[config.mk]
export PLATFORM = asap7
export DESIGN_NAME = ser_bit_feeder
export DESIGN_NICKNAME = d
export VERILOG_FILES = /design/src/rtl/ser_pkg.sv /design/src/rtl/ser_bit_feeder.sv
export SDC_FILE = /design/constraint.sdc
export NUM_CORES = 1
export LEC_CHECK = 0
export BUFFER_PORTS_ARGS = -buffer_cell BUFx3_ASAP7_75t_R
export CORE_UTILIZATION = 34
export CORNER = TC
export CTS_BUF_LIST = BUFx4_ASAP7_75t_R
export DETAILED_ROUTE_END_ITERATION = 12
export PLACE_DENSITY_LB_ADDON = 0.12
export SETUP_SLACK_MARGIN = 2.0
export SLEW_MARGIN = 30
export SYNTH_ARGS = -nofsm -noshare
export SYNTH_HDL_FRONTEND = slang
export SYNTH_SLANG_ARGS = --single-unit
export TNS_END_PERCENT = 100
[constraint.sdc]
# times in ps, capacitances in fF
create_clock -name clk -period 264 [get_ports clk]
set_input_delay 66 -clock clk [delete_from_list [all_inputs] [get_ports clk]]
set_output_delay 66 -clock clk [all_outputs]
set_load 1 [all_outputs]
[src/rtl/ser_pkg.sv]
// ser_pkg: state encoding, idle-level default and counter sizing shared by the serial feeder
// and its neighbours.
package ser_pkg;

  typedef enum logic [1:0] {
    IDLE,
    SHIFT,
    GAP,
    PAR
  } ser_state_e;

  localparam logic IDLE_LVL_DEFAULT = 1'b0;

  // clog2 with a floor of one bit, so zero-length counters still have a legal width
  function automatic int cnt_width(input int n);
    if (n <= 1) return 1;
    return $clog2(n);
  endfunction

endpackage

[src/rtl/ser_bit_feeder.sv]
// ser_bit_feeder: accepts a parallel word on valid/ready, shifts it out MSB first on ser_out
// and then holds IDLE_LVL for GAP_CYCLES cycles. Optional even-parity bit: SER_PARITY_EN.
module ser_bit_feeder
  import ser_pkg::*;
#(
  parameter int unsigned DATA_W     = 8,
  parameter int unsigned GAP_CYCLES = 2,
  parameter logic        IDLE_LVL   = IDLE_LVL_DEFAULT
) (
  input  logic              clk,
  input  logic              rst,
  input  logic [DATA_W-1:0] din,
  input  logic              din_valid,
  output logic              din_ready,
  output logic              ser_out,
  output logic              frame_start,
  output logic              busy
);

  localparam int CW = cnt_width(DATA_W);
  localparam int GW = cnt_width(GAP_CYCLES + 1);
  localparam logic [CW-1:0] CNT_LOAD = CW'(DATA_W - 1);
  localparam logic [GW-1:0] GAP_LOAD = GW'((GAP_CYCLES > 0) ? GAP_CYCLES - 1 : 0);
  localparam ser_state_e POST_FRAME = (GAP_CYCLES > 0) ? GAP : IDLE;

  ser_state_e        state_q, state_d;
  logic [DATA_W-1:0] shreg_q, shreg_d;
  logic [CW-1:0]     cnt_q, cnt_d;
  logic [GW-1:0]     gcnt_q, gcnt_d;
  logic              ser_q, ser_d;
  logic              fs_q, fs_d;
  logic              rdy_q, rdy_d;
  logic              busy_q, busy_d;
`ifdef SER_PARITY_EN
  logic              par_q, par_d;
`endif

  always_ff @(posedge clk or posedge rst) begin
    if (rst) begin
      state_q <= IDLE;
      shreg_q <= '0;
      cnt_q   <= '0;
      gcnt_q  <= '0;
      ser_q   <= IDLE_LVL;
      fs_q    <= 1'b0;
      rdy_q   <= 1'b0;
      busy_q  <= 1'b0;
`ifdef SER_PARITY_EN
      par_q   <= 1'b0;
`endif
    end else begin
      state_q <= state_d;
      shreg_q <= shreg_d;
      cnt_q   <= cnt_d;
      gcnt_q  <= gcnt_d;
      ser_q   <= ser_d;
      fs_q    <= fs_d;
      rdy_q   <= rdy_d;
      busy_q  <= busy_d;
`ifdef SER_PARITY_EN
      par_q   <= par_d;
`endif
    end
  end

  // Outputs are registered, so every *_d here is the value the line shows after the next edge.
  always_comb begin
    state_d = state_q;
    shreg_d = shreg_q;
    cnt_d   = cnt_q;
    gcnt_d  = gcnt_q;
    ser_d   = IDLE_LVL;
    fs_d    = 1'b0;
`ifdef SER_PARITY_EN
    par_d   = par_q;
`endif
    case (state_q)
      IDLE: begin
        if (rdy_q && din_valid) begin
          state_d = SHIFT;
          shreg_d = din;
          cnt_d   = CNT_LOAD;
          ser_d   = din[DATA_W-1];
          fs_d    = 1'b1;
`ifdef SER_PARITY_EN
          par_d   = ^din;
`endif
        end
      end
      SHIFT: begin
        if (cnt_q == '0) begin
`ifdef SER_PARITY_EN
          state_d = PAR;
          ser_d   = par_q;
`else
          state_d = POST_FRAME;
          gcnt_d  = GAP_LOAD;
`endif
        end else begin
          shreg_d = shreg_q << 1;
          ser_d   = shreg_q[DATA_W-2];
          cnt_d   = cnt_q - CW'(1);
        end
      end
`ifdef SER_PARITY_EN
      PAR: begin
        state_d = POST_FRAME;
        gcnt_d  = GAP_LOAD;
      end
`endif
      GAP: begin
        if (gcnt_q == '0) state_d = IDLE;
        else gcnt_d = gcnt_q - GW'(1);
      end
      default: state_d = IDLE;
    endcase
    rdy_d  = (state_d == IDLE);
    busy_d = (state_d != IDLE);
  end

  assign din_ready   = rdy_q;
  assign ser_out     = ser_q;
  assign frame_start = fs_q;
  assign busy        = busy_q;

endmodule

==> results_dict.tcl, run 1 <==
set metrics [dict create \
    routed_wl_um 235 \
    cp.arrival_ps 265 \
    yosys_warnings 1 \
    cp_top_family "simple AND/OR/NAND/NOR gates" \
    maxSlewViolCount 0 \
    r2r-end "shreg_q[6]" \
    postRouteAntennaNets 0 \
    drtIter0Drc 3 \
    ios 15 \
    synth_cells 97 \
    status "finished, final reports clean" \
    wl_per_cell_um 1.33 \
    fin_hold_ws_ps 30.5 \
    switchingPower_w 0.000159 \
    cp.buffers_inverters 0 \
    combPwrFrac_pct 50.1 \
    die_w_um 8.35 \
    period_minus_slack_ps 233 \
    vias_per_cell 5.16 \
    hold_path_depth 2 \
    ff2ff_setup_slack_ps 31 \
    cts_buffers 3 \
    layout_common_cells "INVx1, DFFASRHQNx1, TIEHIx1, BUFx3, OR3x1" \
    maxCapViolations 0 \
    cts_buffer_depth 2 \
    n_antenna_cell 0 \
    hold_class "primary input to flop" \
    dp_hpwl_um 181 \
    htreeDepth 1 \
    grt.overflow.total 0 \
    post_cts.repair.setup_buffers 0 \
    portBuffers 14 \
    clkTransAtPathRegs_ps 21 \
    fmax_ghz 4.29 \
    required_ps 297 \
    rsz0062_at_grt "false" \
    fin_cells 177 \
    final_common_cell "INVx1" \
    dieArea_um2 69.6 \
    ys_seq_area_share_pct 49.8 \
    die_y_um 8.35 \
    peakVddDrop_v 0.00536 \
    end_kind "flop" \
    hp-start "din[7]" \
    drc_errors 0 \
    p_total_w 0.000409 \
    crit_chain "AND4x2 > NOR2x2 > OAI21x1" \
    sw_frac_of_total_pct 38.8 \
    setup_violations 0 \
    critical_path_class "flop to flop" \
    rows 23 \
    coreArea_um2 39.2 \
    gp_congestion 0.458 \
    grt_pass1_vias 878 \
    cts_hold_buf 0 \
    grt_max_degree 19 \
    r2r-start "state_q[1]" \
    start_kind "flop" \
    hold_path_end "ser_out" \
    leakagePower_nw 10.7 \
    ys_types 25 \
    reg2reg_depth 3 \
    syn-cell-area_um2 13.7 \
    nets 143 \
    vias 914 \
    crit_path_max_fanout 11 \
    syn_to_final_growth_pct 24.9 \
    tns_ps 0 \
    root_buffer "BUFx4" \
    cts_sinks 18 \
    insertion_delay_ps 51 \
    place_inst 173 \
    worst_slew_pin_slew_ps 154 \
    max_stage_delay_ps 84 \
    post-route-period-util_pct 88.2 \
    start_util_pct 34.9 \
    hold_viol_final 0 \
    p_int_w 0.000251 \
    grt_pass1_wl_um 399 \
    post_synth.cell_area_avg_um2 0.141 \
    cts_resized 0 \
    pwr-share-seq_pct 38.4 \
    nFillCells 218 \
    critPathSlowestCell "DFFASRHQNx1" \
    gr-usage-all-layers_pct 4.64 \
    clkPwrFrac_pct 11.5 \
    drive_above_1_share_pct 30.5 \
    utilization_pct 43.6 \
    firstDrtPassIters 2 \
    powerDensity_mw_per_mm2 23900 \
    finClkSkew_ps 2.33 \
    synth_seq_cells 18 \
    relSlewSlack_pct 51.8 \
    cts_tree "done" \
]
## synth_stat cells, drive strengths merged
library cell  instances  share of area, %
AOI21                 2               1.7
AND4                  1              0.85
OA211                 1              0.85
OA22                  1               1.1
AND2                  2               1.3
OR4                   1              0.75
OR2                   1              0.64
AND3                  5               3.2
DFFASRHQN            18                50
NOR2                  2               1.7
OAI21                 6               5.1
NAND2                 2               1.3
OR3                  14               8.9
TIEHI                 1              0.32
NAND3                 1               1.2
INV                  21               7.2
OA21                  9               6.7
BUF                   4               3.8
AO21                  4               2.7
AO32                  1              0.85
## power by group through the flow
| stage | Clock, W | Combinational (W) | Sequential (W) |
|---|---|---|---|
| floorplan | 0 | 0.000189 | 0.000151 |
| global placement | 0 | 0.000206 | 0.000160 |
| detailed placement | 0 | 0.000206 | 0.000160 |
| CTS | 0.0000482 | 0.000207 | 0.000158 |
| global route | 0.0000508 | 0.000217 | 0.000160 |
| finish | 0.0000471 | 0.000205 | 0.000157 |
## layer usage
| metal | vias to the layer above | part of all wire (%) | GRT usage, % | wire length [um] |
|---|---|---|---|---|
| M2 | 502 | 42 | 10.4 | 98 |
| M5 | 0 | 4.3 | 2.22 | 10 |
| M1 | 366 | - | - | - |
| M3 | 34 | 46 | 8.58 | 109 |
| M4 | 12 | 6.8 | 1.75 | 16 |
| M7 | - | 0 | 0 | 0 |
| M6 | 0 | 0 | 0 | 0 |
## final cells by class
type                       instances  area, um2  area share [%]
sequential                        18       6.82            39.9
clock buffer                       3      0.306            1.79
timing repair buffer              17       1.49            8.70
multi-input combinational         53       5.31            31.0
tap                               46       1.34            7.84
tie                               18      0.787            4.60
inverter                          21      0.991            5.80
clock inverter                     1     0.0583           0.341
## registers in the layout, summed over array words and instances (netlist names)
signal	count
state_q	2
ser_out	1
din_ready	1
shreg_q	7
busy	1
gcnt_q	2
cnt_q	3
frame_start	1
## how the worst max path moves through the flow
stage                     from          to  slack, ps  cells past startpoint
finish              state_q[1]  shreg_q[6]         31                      3
global route        state_q[1]  shreg_q[6]         24                      3
CTS                 state_q[1]  shreg_q[2]         32                      3
detailed placement  state_q[1]  shreg_q[2]         31                      3
global placement    state_q[1]  shreg_q[5]         36                      3
floorplan             cnt_q[0]  shreg_q[1]         54                      5
## per-stage QoR
stage               cell area (um2)  worst slack, ps
floorplan                      14.4             54.3
global placement               16.7             35.6
detailed placement             16.7             30.7
CTS                            17.1             32.4
global route                   17.1             24.3
finish                         17.1             31.2
## cells by family (layout without fill, tap and decap cells)
family | count (synthesis) | count (layout) | synth area share (%)
flip-flops | 18 | 18 | 49.8
AO/OA/AOI/OAI | 24 | 24 | 19.0
buffers and inverters | 25 | 42 | 11.1
other | 1 | 18 | 0.319
AND/OR/NAND/NOR | 29 | 29 | 19.8
Power figures use the tool's default switching activity.
==> inputs of run 2 (changes only) <==
==> constraint.sdc (replaced) <==
# times in ps, capacitances in fF
create_clock -name clk -period 274 [get_ports clk]
set_input_delay 68.5 -clock clk [delete_from_list [all_inputs] [get_ports clk]]
set_output_delay 68.5 -clock clk [all_outputs]
set_load 1 [all_outputs]
==> run 2 against run 1 <==
Die area stayed put. Clock power is 9.6% lower. Design area is 0.34% lower. Via count is 4.5% higher. Critical path depth is 1 higher. Final cell count is 0.56% lower. Wire length is 7.2% higher. Sequential power is 3% lower. Global-route usage is 0.28 points higher. Largest power group unchanged. Highest routed layer unchanged.
==> results_dict.tcl, run 2 (synthesized netlist as in run 1, its figures left out) <==
set metrics [dict create \
    htreeDepth 1 \
    placed_area_um2 16.7 \
    largest_register "shreg_q" \
    cts_resized 0 \
    setup_violations 0 \
    gp_congestion 0.459 \
    portBuffers 14 \
    grt_max_degree 19 \
    wl_per_cell_um 1.43 \
    drive_above_1_share_pct 30.0 \
    nets 143 \
    post-route-period-util_pct 84.2 \
    post_cts.repair.setup_buffers 0 \
    start_kind "flop" \
    final_common_cell "INVx1" \
    r2r-end "state_q[1]" \
    grt_pass1_wl_um 422 \
    required_ps 310 \
    fmax_ghz 4.33 \
    largest_reg_flops 7 \
    m3_length_um 123 \
    vias 955 \
    routed_wl_um 252 \
    cts_hold_buf 0 \
    relSlewSlack_pct 50.7 \
    insertion_delay_ps 50 \
    peakVddDrop_v 0.00477 \
    finClkSkew_ps 2.02 \
    end_kind "flop" \
    ios 15 \
    ff2ff_setup_slack_ps 43 \
    hp-start "din[7]" \
    maxCapViolations 0 \
    cts_buffers 3 \
    worst_slew_pin_slew_ps 158 \
    maxSlewViolCount 0 \
    critical_path_class "flop to flop" \
    grt.overflow.total 0 \
    root_buffer "BUFx4" \
    dp_hpwl_um 187 \
    m2Wirelength_um 105 \
    vias_per_cell 5.43 \
    die_y_um 8.35 \
    die_w_um 8.35 \
    n_antenna_cell 0 \
    grt_pass1_vias 975 \
    cts_tree "done" \
    start_util_pct 34.9 \
    final_cell_area_um2 17.0 \
    reg2reg_depth 4 \
    gr-usage-all-layers_pct 4.92 \
    hold_class "primary input to flop" \
    tns_ps 0 \
    hold_viol_final 0 \
    crit_chain "INVx1 > AND2x2 > AO21x1 > OA21x2" \
    coreArea_um2 39.2 \
    hold_path_end "ser_out" \
    rows 23 \
    critPathSlowestCell "DFFASRHQNx1" \
    firstDrtPassIters 2 \
    nFillCells 221 \
    reg_top3 "shreg_q x7, cnt_q x3" \
    rsz0062_at_grt "false" \
    r2r-start "state_q[1]" \
    syn_to_final_growth_pct 24.5 \
    cts_buffer_depth 2 \
    status "finished, final reports clean" \
    leakagePower_nw 10.7 \
    layout_common_cells "INVx1, DFFASRHQNx1, TIEHIx1, BUFx3, OR3x1" \
    cts_sinks 18 \
    dieArea_um2 69.6 \
    cp.arrival_ps 266 \
    clkTransAtPathRegs_ps 20 \
    powerDensity_mw_per_mm2 23200 \
    hold_path_depth 2 \
    routed-wl-m4_um 15 \
    period_minus_slack_ps 231 \
    postRouteAntennaNets 0 \
    crit_path_max_fanout 8 \
    drtIter0Drc 9 \
    max_stage_delay_ps 87 \
    drc_errors 0 \
]
==> run 2: cell types whose count changed in the layout (fill, tap and decap cells not counted), sizes merged <==
cell  before  now
INV       22   21
==> run 2: power by group <==
group          internal, W  leakage, nW  switching, W
registers         0.000124         3.07     0.0000295
logic            0.0000970         7.23      0.000102
clock network    0.0000200        0.358     0.0000227
total             0.000241         10.7      0.000154
==> run 2: critical path: cells and delay by family (launching register included) <==
family,cells,cell delay (ps)
flip-flops,1,87
AO/OA/AOI/OAI,2,52
buffers and inverters,1,45
AND/OR/NAND/NOR,1,30
==> run 2: worst max path at each step <==
stage	from	endpoint	slack, ps	cells past startpoint
floorplan	cnt_q[0]	shreg_q[1]	64	5
global placement	state_q[1]	shreg_q[6]	44	3
detailed placement	state_q[1]	shreg_q[2]	42	3
CTS	state_q[1]	state_q[1]	44	4
global route	state_q[1]	shreg_q[6]	36	3
finish	state_q[1]	state_q[1]	43	4
==> run 2: layer usage <==
metal | share of wire [%] | global-route usage (%) | vias up
M1 | - | - | 365
M2 | 42 | 10.8 | 549
M3 | 49 | 9.66 | 32
M4 | 6.0 | 1.51 | 9
M5 | 3.2 | 2.16 | 0
M6 | 0 | 0 | 0
M7 | 0 | 0 | -
==> run 2: area by class of cell <==
| cell class | count | area [um2] | share of cell area, % |
|---|---|---|---|
| Sequential cell | 18 | 6.82 | 40.0 |
| Multi-Input combinational cell | 53 | 5.31 | 31.1 |
| Tap cell | 46 | 1.34 | 7.87 |
| Inverter | 21 | 0.991 | 5.82 |
| Timing Repair Buffer | 17 | 1.49 | 8.73 |
| Tie cell | 18 | 0.787 | 4.62 |
| Clock buffer | 3 | 0.306 | 1.80 |
==> run 2: per-stage QoR <==
stage	power, W	hold slack (ps)	utilization [%]	std cells	worst slack, ps
after floorplan	0.000328	64.8	-	114	64.3
after global placement	0.000354	68.0	42.7	173	44.4
after detailed placement	0.000354	68.1	42.7	173	42.3
after CTS	0.000396	33.8	43.4	176	43.9
after global routing	0.000410	34.7	43.4	176	36.4
final	0.000395	34.7	43.4	176	43.3
==> inputs of run 3 (changes only) <==
--- a/config.mk
+++ b/config.mk
@@ -5,6 +5,7 @@
 export SDC_FILE = /design/constraint.sdc
 export NUM_CORES = 1
 export LEC_CHECK = 0
+export ABC_AREA = 1
 export BUFFER_PORTS_ARGS = -buffer_cell BUFx3_ASAP7_75t_R
 export CORE_UTILIZATION = 34
 export CORNER = TC
==> constraint.sdc (replaced) <==
# times in ps, capacitances in fF
create_clock -name clk -period 230 [get_ports clk]
set_input_delay 57.5 -clock clk [delete_from_list [all_inputs] [get_ports clk]]
set_output_delay 57.5 -clock clk [all_outputs]
set_load 1 [all_outputs]
==> run 3 against run 2 <==
Via count grew 8.2%. Sequential cell count unchanged. Worst hold slack lost 14 ps. Non-clock buffer count increased by 8. Sequential share of layout area is 6.4 points lower.
==> results_dict.tcl, run 3 <==
set metrics [dict create \
    ios 15 \
    m2Wirelength_um 108 \
    syn_to_final_growth_pct 26.4 \
    rows 25 \
    ff2ff_setup_slack_ps 13 \
    leakagePower_nw 12.8 \
    routed-wl-m4_um 14 \
    finClkSkew_ps 2.37 \
    tns_ps 0 \
    status "finished, final reports clean" \
    multiInputGateArea_um2 7.45 \
    start_util_pct 35.0 \
    crit_chain "BUFx6f > INVx8 > NAND2x2 > BUFx3 > OAI21x1 > OAI21x1 > NAND2x1" \
    cts_sinks 18 \
    drc_errors 0 \
    synth_common_cells "OAI21x1, INVx1, DFFASRHQNx1" \
    seq_area_um2 6.82 \
    placed_area_um2 19.8 \
    critical_path_class "flop to flop" \
    peakVddDrop_v 0.00416 \
    gp_congestion 0.494 \
    ys_seq_area_share_pct 42.5 \
    synth.largest_area_cell "DFFASRHQNx1" \
    cpMostUsedCell "OAI21x1" \
    postRouteAntennaNets 0 \
    cp.arrival_ps 251 \
    die_w_um 8.87 \
    cts_resized 0 \
    wl_per_cell_um 1.35 \
    die_y_um 8.87 \
    cp.buffers_inverters 3 \
    setup_violations 0 \
    worst_slew_pin_slew_ps 156 \
    cp_top_family "flip-flops" \
    required_ps 265 \
    vias 1033 \
    crit_path_max_fanout 7 \
    end_kind "flop" \
    largest_register "shreg_q" \
    dieArea_um2 78.7 \
    place_inst 197 \
    m3_length_um 138 \
    hold_viol_final 0 \
    max_stage_delay_ps 73 \
    setup_ws_ps 13.1 \
    largest_reg_flops 7 \
    clkTransAtPathRegs_ps 22 \
    rsz0062_at_grt "false" \
    dp_hpwl_um 217 \
    synth_async_sr_flop_share_pct 100 \
    synthFlopType "DFFASRHQNx1" \
    post-route-period-util_pct 94.3 \
    grt_max_degree 19 \
    vias_per_cell 5.11 \
    grt_pass1_vias 996 \
    synth_seq_cells 18 \
    period_minus_slack_ps 217 \
    post_synth.cell_area_avg_um2 0.146 \
    drtIter0Drc 6 \
    coreArea_um2 45.9 \
    reg_top3 "shreg_q x7, cnt_q x3" \
    nets 164 \
    start_kind "flop" \
    fin_cells 202 \
    nFillCells 253 \
    syn-cell-area_um2 16.1 \
    ys_types 20 \
    firstDrtPassIters 2 \
    routed_wl_um 273 \
    portBuffers 14 \
    cts_buffers 3 \
    gr-usage-all-layers_pct 4.83 \
    grt.overflow.total 0 \
    relSlewSlack_pct 51.1 \
    maxCapViolations 0 \
    n_antenna_cell 0 \
    cts_hold_buf 0 \
    powerDensity_mw_per_mm2 28200 \
    root_buffer "BUFx4" \
    synth_cells 110 \
    utilization_pct 44.2 \
    yosysMostFrequentCell "OAI21x1" \
    final_common_cell "OAI21x1" \
    hold_class "primary input to flop" \
    layout_common_cells "OAI21x1, BUFx3, INVx1, DFFASRHQNx1, TIEHIx1" \
    drive_above_1_share_pct 23.7 \
    cts_buffer_depth 2 \
    maxSlewViolCount 0 \
    cts_tree "done" \
    post-place-ws_ps 8.13 \
    yosys_warnings 1 \
    fmax_ghz 4.61 \
    htreeDepth 1 \
    critPathSlowestCell "DFFASRHQNx1" \
    synth_top_area_share_pct 42.5 \
    insertion_delay_ps 51 \
    ys_top_cells_by_area "DFFASRHQNx1, OAI21x1, NAND3x1, NAND2x1, INVx1" \
    final_cell_area_um2 20.3 \
    grt_pass1_wl_um 469 \
]
run 3: cell count changes after synthesis, sizes merged, moves of 2 or more:
cell   before  now
AND2        2    0
AND3        5    1
AO21        4    1
AOI21       2    4
NAND2       2   17
NAND3       1    8
NOR2        2    9
OA21        9    0
OAI21       6   23
OR3        14    0
run 3: routing by layer:
metal  global-route usage (%)  up-vias  share of wire, %
M6                          0        0                 0
M5                       1.88        0               4.4
M4                       1.69       13               5.1
M3                       9.27       37                51
M1                          -      410                 -
M2                       10.8      573                40
M7                          0        -                 0
run 3: cells by family after synthesis:
kind of cell    after synthesis  share of synthesized area [%]
flops                        18                           42.5
buf+inv                      25                           10.8
other cells                   1                          0.272
compound gates               29                           21.1
simple gates                 37                           25.3
run 3: worst reg2reg max path: stages (launching register included):
cell	delay (ps)
DFFASRHQNx1	73
BUFx6f	30
INVx8	9
NAND2x2	11
BUFx3	28
OAI21x1	19
OAI21x1	16
NAND2x1	13
run 3: stage by stage:
stage               hold WS, ps  total power, W
floorplan                  54.0        0.000460
detailed placement         55.4        0.000521
global placement           54.8        0.000518
finish                     20.7        0.000573
CTS                        19.6        0.000575
global route               20.0        0.000602
run 3: path summary, 6_finish.rpt:
path	startpoint	endpoint	depth (start not counted)
hold / removal	din[7]	ser_out	3
hold reg to reg	shreg_q[6]	ser_out	1
min in group asynchronous	rst	cnt_q[1]	2
setup / recovery	state_q[0]	shreg_q[6]	7
setup reg to reg	state_q[0]	shreg_q[6]	7
max in group asynchronous	rst	shreg_q[1]	2
run 3: final cells by class:
type / count / area share [%]
Inverter: 21 / 5.17
Multi-Input combinational cell: 66 / 36.7
Tap cell: 50 / 7.18
Timing Repair Buffer: 25 / 11.6
Tie cell: 18 / 3.88
Sequential cell: 18 / 33.6
Clock buffer: 3 / 1.51
Clock inverter: 1 / 0.287
run 3: timing repair:
action	CTS	global route
setup buffers	0	1
hold endpoints to repair	0	0
setup endpoints to repair	0	2
run 3: power by group:
| part | switching (W) | internal, W |
|---|---|---|
| combinational | 0.000201 | 0.000135 |
| sequential | 0.0000346 | 0.000148 |
| clock | 0.0000301 | 0.0000248 |
| total | 0.000265 | 0.000308 |
